`config.mk`:
```
export PLATFORM = asap7
export DESIGN_NAME = button_debouncer
export DESIGN_NICKNAME = d
export VERILOG_FILES = /design/src/rtl/button_debouncer.sv
export SDC_FILE = /design/constraint.sdc
export NUM_CORES = 1
export LEC_CHECK = 0
export ABC_CLOCK_PERIOD_IN_PS = 660
export BUFFER_PORTS_ARGS = -buffer_cell BUFx4_ASAP7_75t_R
export CELL_PAD_IN_SITES_DETAIL_PLACEMENT = 0
export CELL_PAD_IN_SITES_GLOBAL_PLACEMENT = 1
export CORE_MARGIN = 2.5
export CORE_UTILIZATION = 37
export CORNER = WC
export DETAILED_ROUTE_END_ITERATION = 6
export PLACE_DENSITY_LB_ADDON = 0.15
export SYNTH_ARGS = -nofsm -noshare
export SYNTH_HDL_FRONTEND = slang
export SYNTH_SLANG_ARGS = --single-unit
export TNS_END_PERCENT = 30
```
`constraint.sdc`:
```
# times in ps, capacitances in fF
create_clock -name clk -period 660 [get_ports clk]
set_input_delay 33 -clock clk [delete_from_list [all_inputs] [get_ports clk]]
set_output_delay 33 -clock clk [all_outputs]
set_load 5 [all_outputs]
```
`src/rtl/button_debouncer.sv`:
```
// Pushbutton front-end: two-flop synchroniser, debounce filter FSM, and
// registered level / press / release / long-press strobes with a press counter.
module button_debouncer #(
  parameter int CLK_FREQ_HZ   = 50_000_000,
  parameter int DEBOUNCE_MS   = 20,
  parameter int LONG_PRESS_MS = 1000,
  parameter bit ACTIVE_LOW    = 1'b1
) (
  input  logic       clk,
  input  logic       rst,
  input  logic       btn_raw,
  output logic       btn_level,
  output logic       press_pulse,
  output logic       release_pulse,
  output logic       long_pulse,
  output logic [7:0] press_count
);

  localparam int DB_CYC = CLK_FREQ_HZ / 1000 * DEBOUNCE_MS;
  localparam int LP_CYC = CLK_FREQ_HZ / 1000 * LONG_PRESS_MS;
  localparam int CW     = $clog2(DB_CYC + 1);
  localparam int LW     = $clog2(LP_CYC + 1);

  localparam logic [CW-1:0] CNT_ONE  = CW'(1);
  localparam logic [CW-1:0] DB_LAST  = CW'(DB_CYC);
  localparam logic [LW-1:0] LP_ONE   = LW'(1);
  localparam logic [LW-1:0] LP_LAST  = LW'(LP_CYC);
  localparam logic          REL_RAW  = ACTIVE_LOW;

  if (DB_CYC < 2 || LP_CYC <= DB_CYC) begin : g_param_check
    $error("button_debouncer: need DB_CYC >= 2 and LP_CYC > DB_CYC");
  end

  // FSM state is kept as a named enum so checkers can bind to it directly.
  typedef enum logic [2:0] {
    IDLE       = 3'd0,
    PRESS_WAIT = 3'd1,
    HELD       = 3'd2,
    LONG       = 3'd3,
    REL_WAIT   = 3'd4
  } state_t;

  state_t        state, state_n;
  logic [CW-1:0] cnt, cnt_n;
  logic [LW-1:0] lp_cnt, lp_cnt_n;
  logic          from_long, from_long_n;
  logic          sync_q1, sync_q2;
  logic          btn_s;
  logic          level_d, press_d, release_d, long_d;
  logic [7:0]    count_d;

  assign btn_s = ACTIVE_LOW ? ~sync_q2 : sync_q2;

  // State register, datapath counters and registered outputs.
  always_ff @(posedge clk or posedge rst) begin
    if (rst) begin
      sync_q1       <= REL_RAW;
      sync_q2       <= REL_RAW;
      state         <= IDLE;
      cnt           <= '0;
      lp_cnt        <= '0;
      from_long     <= 1'b0;
      btn_level     <= 1'b0;
      press_pulse   <= 1'b0;
      release_pulse <= 1'b0;
      long_pulse    <= 1'b0;
      press_count   <= 8'd0;
    end else begin
      sync_q1       <= btn_raw;
      sync_q2       <= sync_q1;
      state         <= state_n;
      cnt           <= cnt_n;
      lp_cnt        <= lp_cnt_n;
      from_long     <= from_long_n;
      btn_level     <= level_d;
      press_pulse   <= press_d;
      release_pulse <= release_d;
      long_pulse    <= long_d;
      press_count   <= count_d;
    end
  end

  // Next-state logic. The long-press hold is measured from the debounced
  // press, so lp_cnt runs up to LP_CYC while the key stays down.
  always_comb begin
    state_n     = state;
    cnt_n       = cnt;
    lp_cnt_n    = lp_cnt;
    from_long_n = from_long;
    case (state)
      IDLE: begin
        if (btn_s) begin
          state_n = PRESS_WAIT;
          cnt_n   = CNT_ONE;
        end
      end
      PRESS_WAIT: begin
        if (!btn_s) begin
          state_n = IDLE;
          cnt_n   = '0;
        end else if (cnt + CNT_ONE == DB_LAST) begin
          state_n  = HELD;
          cnt_n    = '0;
          lp_cnt_n = '0;
        end else begin
          cnt_n = cnt + CNT_ONE;
        end
      end
      HELD: begin
        if (!btn_s) begin
          state_n     = REL_WAIT;
          cnt_n       = CNT_ONE;
          from_long_n = 1'b0;
        end else if (lp_cnt + LP_ONE == LP_LAST) begin
          state_n  = LONG;
          lp_cnt_n = LP_LAST;
        end else begin
          lp_cnt_n = lp_cnt + LP_ONE;
        end
      end
      LONG: begin
        if (!btn_s) begin
          state_n     = REL_WAIT;
          cnt_n       = CNT_ONE;
          from_long_n = 1'b1;
        end
      end
      REL_WAIT: begin
        // A bounce back to pressed resumes the hold where it left off.
        if (btn_s) begin
          state_n = from_long ? LONG : HELD;
          cnt_n   = '0;
        end else if (cnt + CNT_ONE == DB_LAST) begin
          state_n = IDLE;
          cnt_n   = '0;
        end else begin
          cnt_n = cnt + CNT_ONE;
        end
      end
      default: begin
        state_n = IDLE;
        cnt_n   = '0;
      end
    endcase
  end

  // Output decode from the transition being taken; registered above.
  always_comb begin
    press_d   = (state == PRESS_WAIT) && (state_n == HELD);
    release_d = (state == REL_WAIT) && (state_n == IDLE);
    long_d    = (state == HELD) && (state_n == LONG);
    level_d   = (state_n == HELD) || (state_n == LONG) || (state_n == REL_WAIT);
    count_d   = press_d ? press_count + 8'd1 : press_count;
  end

endmodule

```
======== Word level (Yosys, flattened, before mapping) ========
Index checks and enable logic that the tools add are counted.
cells by class
  reductions and logical operators ........ 13
  eq/ne operators ......................... 16
  add/sub/neg operators ................... 3
  multiplexer cells ....................... 24
operators with widths
  operator                 number
  $mux W26                 4
  $mux W20                 5
  $pmux W20 S4             1
  $pmux W26 S2             1
  $add A26 B1 Y26 const B  1
  $eq A26 B26 Y1 const B   1
  $mux W3                  8
  $add A20 B1 Y20 const B  1
  $eq A20 B20 Y1 const B   1
  $pmux W3 S5              1
  $eq A3 B2 Y1 const B     4
  $ne A2 B2 Y1 const B     6
  $add A8 B1 Y8 const B    1
  $eq A3 B3 Y1 const B     2
  $logic_not A3 Y1         2
  $reduce_and A4 Y1        1
  $reduce_bool A2 Y1       2
  $eq A3 B1 Y1 const B     1
  $logic_and A1 B1 Y1      3
  $mux W1                  3
  $reduce_and A3 Y1        1
  $logic_or A1 B1 Y1       2
  $ne A2 B1 Y1 const B     1
  $pmux W1 S2              1
  2 further kinds          2
storage, ports and cells
  register bits after elaboration ......... 64
  input bits .............................. 3
  logic and storage cells ................. 67

======== Longest topological paths before layout ========
Gate-level depths: netlist (run 1).
  depth in word-level cells ............... 8
  depth in mapped cells ................... 10
  depth with buffers taken out ............ 7

======== Worst setup path after synthesis (run 1) ========
Ideal clock, no wire load.
  path type ............................... register -> register
  start ................................... register lp_cnt[0]
  end ..................................... register lp_cnt[25]
  setup slack ............................. 33.7 ps
  period minus slack after synthesis ...... 626.3 ps
  path buffers ............................ 1
  stages on the path, launching flop included .. 9
  data arrival time ....................... 591.8 ps
  cells stage by stage .................... DFFASRHQNx1 > BUFx6f > OR5x2 > OR4x2 > OR4x2 > OR5x2 > NOR2x2 > AND4x1 > AO211x2
on the way
  cells in the longest elaborated chain, start to end .. 5
ends and longest elaborated chain
  item                      RTL line  RTL
  start: declaration        45        logic [LW-1:0] lp_cnt, lp_cnt_n;
  start signal: assignment  73        lp_cnt <= lp_cnt_n;
  $add A26 B1 Y26 *         114, 118
  $eq A26 B26 Y1            114       end else if (lp_cnt + LP_ONE == LP_LAST) begin
  $mux W26 *                114
  $mux W26 *                110       if (!btn_s) begin
  $pmux W26 S2 *            90        case (state)
Mark *: on every way between the ends. The rest lies on a longest branch, timed or not. The select of a mux whose other input is x is not followed.
A chain may end at the register's enable or synchronous reset.

======== Worst setup path after layout (run 1) ========
  start ................................... register cnt[9]
  end ..................................... register lp_cnt[19]
on the way
  cells in the longest elaborated chain, start to end .. 4
ends and longest elaborated chain
  item                         RTL line  RTL
  start: declaration           44        logic [CW-1:0] cnt, cnt_n;
  start signal: assignment     72        cnt <= cnt_n;
  $add A20 B1 Y20              101       end else if (cnt + CNT_ONE == DB_LAST) begin
  $eq A20 B20 Y1               101
  $ne A2 B2 Y1 (no line)       --
  $reduce_and A4 Y1 (no line)  --
No other way between the ends.

==> results.tsv, run 1 <==
stage	metric	value	unit
status	run_status	complete, no violations	
synthesis	ys_ff_latch	64	
timing	skew	5.93	ps
floorplanning	die_x	17.7	um
timing	worst_pin_slew	188	ps
clock_tree	cts_made_buffers	9	
final_layout	area_growth_syn_to_layout	14.9	%
timing	whs	17.4	ps
clock_tree	tritoncts	built	
setup_path	start_kind	flip-flop	
floorplanning	dieArea	315	um2
timing	hold_violations	0	
route	route.detailed.drc	0	
timing	slew_headroom	0.411	
clock_tree	clock_latency	91	ps
setup_path	critPathRequiredTime	722	ps
setup_path	critPathKind	flip-flop to flip-flop	
clock_tree	root_buffer	BUFx4	
setup_path	crit_top_cell	AND4x1	
timing	drv_slew	0	
clock_tree	clockBufferDepth	2	
pwr	power.density	1840	nW/um2
synthesis	ys_async_sr_fraction	1.00	
timing	fmax	1590	MHz
pwr	leakage	0.769	uW
route	dr.pass1.iters	4	
timing	rsz0062_at_grt	false	
job	maxCapViolCount	0	
setup_path	max_stage_delay	119	ps
route	drt-total-wl	1260	um
clock_tree	postCtsSetupRepairBufs	0	
synthesis	synth_top_area_frac	0.404	
pwr	peakVddDrop	0.751	mV
clock_tree	clkTransAtPathRegs	31	ps
setup_path	cp-end-kind	flip-flop	
timing	tns	0	ps
place	gp_congestion	0.538	
floorplanning	start_util	0.381	
timing	period_share	0.955	
floorplanning	rows	46	
final_layout	drive_above_1_share	0.245	
floorplanning	io_pins	15	
pwr	power	127	uW
timing	finalSetupViolations	0	
setup_path	reg2reg_depth	8	
pwr	p_int	88.4	uW
route	ant_nets	0	
pwr	combPwrFrac	0.085	
route	drt_iter0_drc	128	
synthesis	synth.avg_cell_area	0.133	um2
final_layout	fillers	842	
synthesis	netlist_instances	451	
min_path	hp-class	primary input to async pin	
pwr	power_frac_seq	0.402	
synthesis	synth_flop_cell	DFFASRHQNx1	
floorplanning	core-area	158	um2
place	hpwl	890	um
route	vias	4382	
pwr	p_sw	38.1	uW
pwr	clockPowerShare	0.513	
global_routing	grt_max_degree	37	
setup_path	worstPathArrival	692	ps
final_layout	nets	549	
synthesis	syn_area	60.1	um2
setup_path	critPathLaunch	cnt[9]	
synthesis	seq_area_frac_synth	0.404	
setup_path	r2r-start	cnt[9]	
final_layout	multiInputGateArea	30.8	um2
setup_path	cp_cell_sequence	OR4x1 > OR5x1 > OAI21x1 > AND4x1 > AND4x1 > BUFx3 > OA211x2 > AO21x1	
global_routing	grt_overflow_total	0	
place	port_buffers	14	
final_layout	regArea	24.3	um2
setup_path	path_max_fanout	15	
final_layout	utilization	0.438	
global_routing	grt_pass1_vias	4043	
final_layout	diodes	0	
timing	finalCriticalPeriod	630	ps
synthesis	yosysTopAreaCell	DFFASRHQNx1	
global_routing	grt_pass1_wl	2020	um
clock_tree	h-tree-depth	3	
clock_tree	clock_sinks	64	
route	detail_route.wl_per_cell	1.97	um
synthesis	synth.yosys.warnings	1	
synthesis	synth.distinct_cells	37	
global_routing	grt_util_all_layers	0.0487	
synthesis	synthTopCellsByArea	DFFASRHQNx1 (40%), AO21x1 (5.8%), OR3x1 (5.1%), XNOR2x2 (4.8%), INVx1 (4.7%)	
pwr	switching_share	0.300	
setup_path	cp_slowest_cell	DFFASRHQNx1	
floorplanning	die_height	17.7	um
route	viasPerCell	6.85	
synthesis	synth_common_cells	DFFASRHQNx1 (64), INVx1 (64), AO21x1 (40)	
-- cell type report --
cell class	count	area share
multi-input combinational	293	0.446
sequential	64	0.351
timing repair buffer	50	0.0591
inverter	64	0.0410
tie	64	0.0405
tap	92	0.0389
clock buffer	13	0.0234
-- metrics by stage --
step / cells / worst slack, ps / cell area (um2)
2_1_floorplan: 514 / 33.7 / 62.9
3_3_place_gp: 623 / 42.9 / 67.1
3_5_place_dp: 623 / 34.1 / 67.1
4_1_cts: 639 / 29.5 / 69.0
5_1_grt: 640 / 5.13 / 69.0
6_report: 640 / 29.8 / 69.0
-- cell families (layout without fill, tap and decap cells) --
logic type      after synthesis  in the layout  synth area share
xor+xnor                     18             18            0.0480
buf+inv                      93            127            0.0837
other cells                   1             64          0.000728
flops                        64             64             0.404
simple gates                170            170             0.270
compound gates              105            105             0.194
-- power groups by stage --
stage               registers, uW  clock network [uW]  logic, uW
floorplan                    52.8                   0       8.42
global placement             52.6                   0       10.3
finish                       51.2                65.3       10.8
global route                 51.2                70.1       11.6
CTS                          51.2                66.8       10.7
detailed placement           52.6                   0       10.4
-- timing repair --
item                      4_1_cts  5_1_grt
hold endpoints to repair       33        1
resized for setup               0        0
hold buffers                    3        1
-- cell usage in the layout (no fill, tap or decap), types with 11 or more instances in the layout --
master	Yosys	final
OA21x2	13	13
AND4x1	18	18
OAI21x1	12	12
NOR2x1	23	23
OR3x1	35	35
DFFASRHQNx1	64	64
BUFx2	26	34
AND3x1	22	22
INVx1	64	63
AO21x1	40	40
XNOR2x2	18	18
NAND2x1	21	21
OA211x2	11	11
BUFx4	1	23
TIEHIx1	1	64
-- critical path: cells and delay by family, from the launching register on --
kind | cells | cell delay [ps]
DFF | 1 | 119
buffers and inverters | 1 | 67
AOI/OAI and AO/OA | 3 | 118
and+or+nand+nor | 4 | 292
-- state kept, by name (all words and copies together), names as in the netlist --
signal	flops
long_pulse	1
sync_q2	1
cnt	20
press_pulse	1
from_long	1
release_pulse	1
sync_q1	1
btn_level	1
press_count	8
state	3
lp_cnt	26
-- layer usage --
| metal | up-vias | track usage | wire, um |
|---|---|---|---|
| M5 | 0 | 0.0147 | 19 |
| M7 | - | 0 | 0 |
| M4 | 12 | 0.0126 | 78 |
| M1 | 1697 | - | - |
| M2 | 2518 | 0.125 | 605 |
| M6 | 0 | 0 | 0 |
| M3 | 155 | 0.0850 | 557 |
-- final timing paths --
| path | slack, ps | end |
|---|---|---|
| max | 30 | lp_cnt[19] |
| min | 17 | cnt[4] |
| max reg2reg | 30 | lp_cnt[19] |
| min reg2reg | 65 | sync_q2 |
| max in group asynchronous | 480 | lp_cnt[11] |
| min in group clk | 31 | sync_q1 |
No activity file was read; power rests on OpenSTA's default activity.
==> run 2, diff against run 1 <==
- PLACE_DENSITY: unset -> 0.69
- PLACE_DENSITY_LB_ADDON: 0.15 -> unset
==> results.tsv, run 2 (synthesized netlist as in run 1, its figures left out) <==
stage	metric	value	unit
floorplanning	core-area	158	um2
place	port_buffers	14	
pwr	peakVddDrop	0.835	mV
global_routing	grt_max_degree	40	
setup_path	reg2reg_depth	8	
clock_tree	cts_made_buffers	9	
setup_path	r2r-start	cnt[3]	
setup_path	start_kind	flip-flop	
timing	fmax	1590	MHz
pwr	power.density	1930	nW/um2
timing	slew_headroom	0.407	
timing	hold_violations	0	
final_layout	drive_above_1_share	0.247	
final_layout	largest_register_ffs	26	
timing	drv_slew	0	
timing	worst_pin_slew	190	ps
timing	period_share	0.956	
route	drt_iter0_drc	126	
floorplanning	start_util	0.381	
pwr	power	133	uW
setup_path	cp-end-kind	flip-flop	
clock_tree	root_buffer	BUFx4	
floorplanning	die_x	17.7	um
min_path	hp-class	primary input to async pin	
setup_path	reg2reg_slack	29	ps
pwr	leakage	0.772	uW
place	place_inst	622	
route	dr.pass1.iters	3	
final_layout	instances_no_fill	642	
clock_tree	cts_resized	0	
setup_path	critPathBufInv	1	
timing	whs	21.3	ps
job	maxCapViolCount	0	
final_layout	regMostFlops	lp_cnt	
floorplanning	io_pins	15	
setup_path	critPathTopFamily	simple AND/OR/NAND/NOR gates	
setup_path	worstPathArrival	716	ps
timing	rsz0062_at_grt	false	
place	hpwl	862	um
setup_path	r2r-end	lp_cnt[3]	
route	viasPerCell	6.82	
clock_tree	clock_sinks	64	
route	drt-total-wl	1200	um
floorplanning	dieArea	315	um2
final_layout	utilization	0.439	
final_layout	area_growth_syn_to_layout	15.2	%
timing	skew	6.11	ps
clock_tree	clock_latency	91	ps
final_layout	reg.largest.list	lp_cnt x26, cnt x20, press_count x8	
clock_tree	postCtsSetupRepairBufs	0	
place	gp_congestion	0.539	
final_layout	nets	548	
clock_tree	h-tree-depth	3	
clock_tree	tritoncts	built	
setup_path	max_stage_delay	109	ps
route	detail_route.wl_per_cell	1.87	um
floorplanning	die_height	17.7	um
final_layout	diodes	0	
status	run_status	complete, no violations	
setup_path	path_max_fanout	15	
final_layout	layout_common_cells	DFFASRHQNx1 (64), TIEHIx1 (64), INVx1 (63), AO21x1 (40)	
global_routing	grt_pass1_vias	3915	
setup_path	cp_slowest_cell	DFFASRHQNx1	
clock_tree	clkTransAtPathRegs	33	ps
route	route.detailed.drc	0	
clock_tree	clockBufferDepth	2	
floorplanning	rows	46	
final_layout	fillers	856	
timing	finalSetupViolations	0	
timing	tns	0	ps
global_routing	grt_util_all_layers	0.0464	
setup_path	critPathKind	flip-flop to flip-flop	
setup_path	critPathRequiredTime	745	ps
timing	finalCriticalPeriod	631	ps
setup_path	cp_cell_sequence	OR4x1 > OR4x1 > XNOR2x2 > AND4x1 > AND4x1 > NOR2x1 > BUFx2 > AO32x1	
global_routing	grt_pass1_wl	1950	um
global_routing	grt_overflow_total	0	
route	vias	4376	
clock_tree	postCtsHoldBufs	4	
route	ant_nets	0	
## run 2: routing by layer
layer  routed length [um]  vias to the layer above  global-route usage
M4                     75                       17              0.0109
M1                      -                     1698                   -
M7                      0                        -                   0
M2                    539                     2475               0.116
M6                      0                        0                   0
M5                     22                        0              0.0139
M3                    560                      186              0.0852
## run 2: layout make-up
cell class | instances | area, um2 | share of cell area
Clock buffer | 15 | 1.82 | 0.0263
Clock inverter | 1 | 0.0729 | 0.00105
Inverter | 64 | 2.83 | 0.0409
Multi-Input combinational cell | 293 | 30.8 | 0.444
Sequential cell | 64 | 24.3 | 0.350
Tap cell | 92 | 2.68 | 0.0387
Tie cell | 64 | 2.80 | 0.0404
Timing Repair Buffer | 49 | 4.01 | 0.0579
## run 2: worst max path at each step
stage / startpoint / endpoint / slack, ps / cells after the start
6_report: cnt[3] / lp_cnt[3] / 29 / 8
5_1_grt: cnt[3] / lp_cnt[19] / 11 / 8
4_1_cts: cnt[3] / lp_cnt[19] / 29 / 8
3_5_place_dp: cnt[3] / lp_cnt[19] / 36 / 8
3_3_place_gp: cnt[3] / lp_cnt[19] / 44 / 8
2_1_floorplan: lp_cnt[0] / lp_cnt[25] / 34 / 8
## run 2: worst min-delay path, stage by stage
cell	delay (ps)
BUFx2	23
BUFx4	38
INVx3	71
## run 2: where the power goes
group	internal (uW)	total, uW	switching [uW]	leakage (uW)
clock	39.7	71.6	31.9	0.0329
combinational	2.78	10.5	7.14	0.622
sequential	50.6	51.2	0.511	0.117
total	93.0	133	39.5	0.772
## run 2: stage by stage
step / area, um2 / worst slack [ps]
floorplan: 62.9 / 33.7
global placement: 67.1 / 44.2
detailed placement: 67.1 / 35.5
CTS: 69.2 / 28.8
global route: 69.2 / 10.5
finish: 69.2 / 29.1
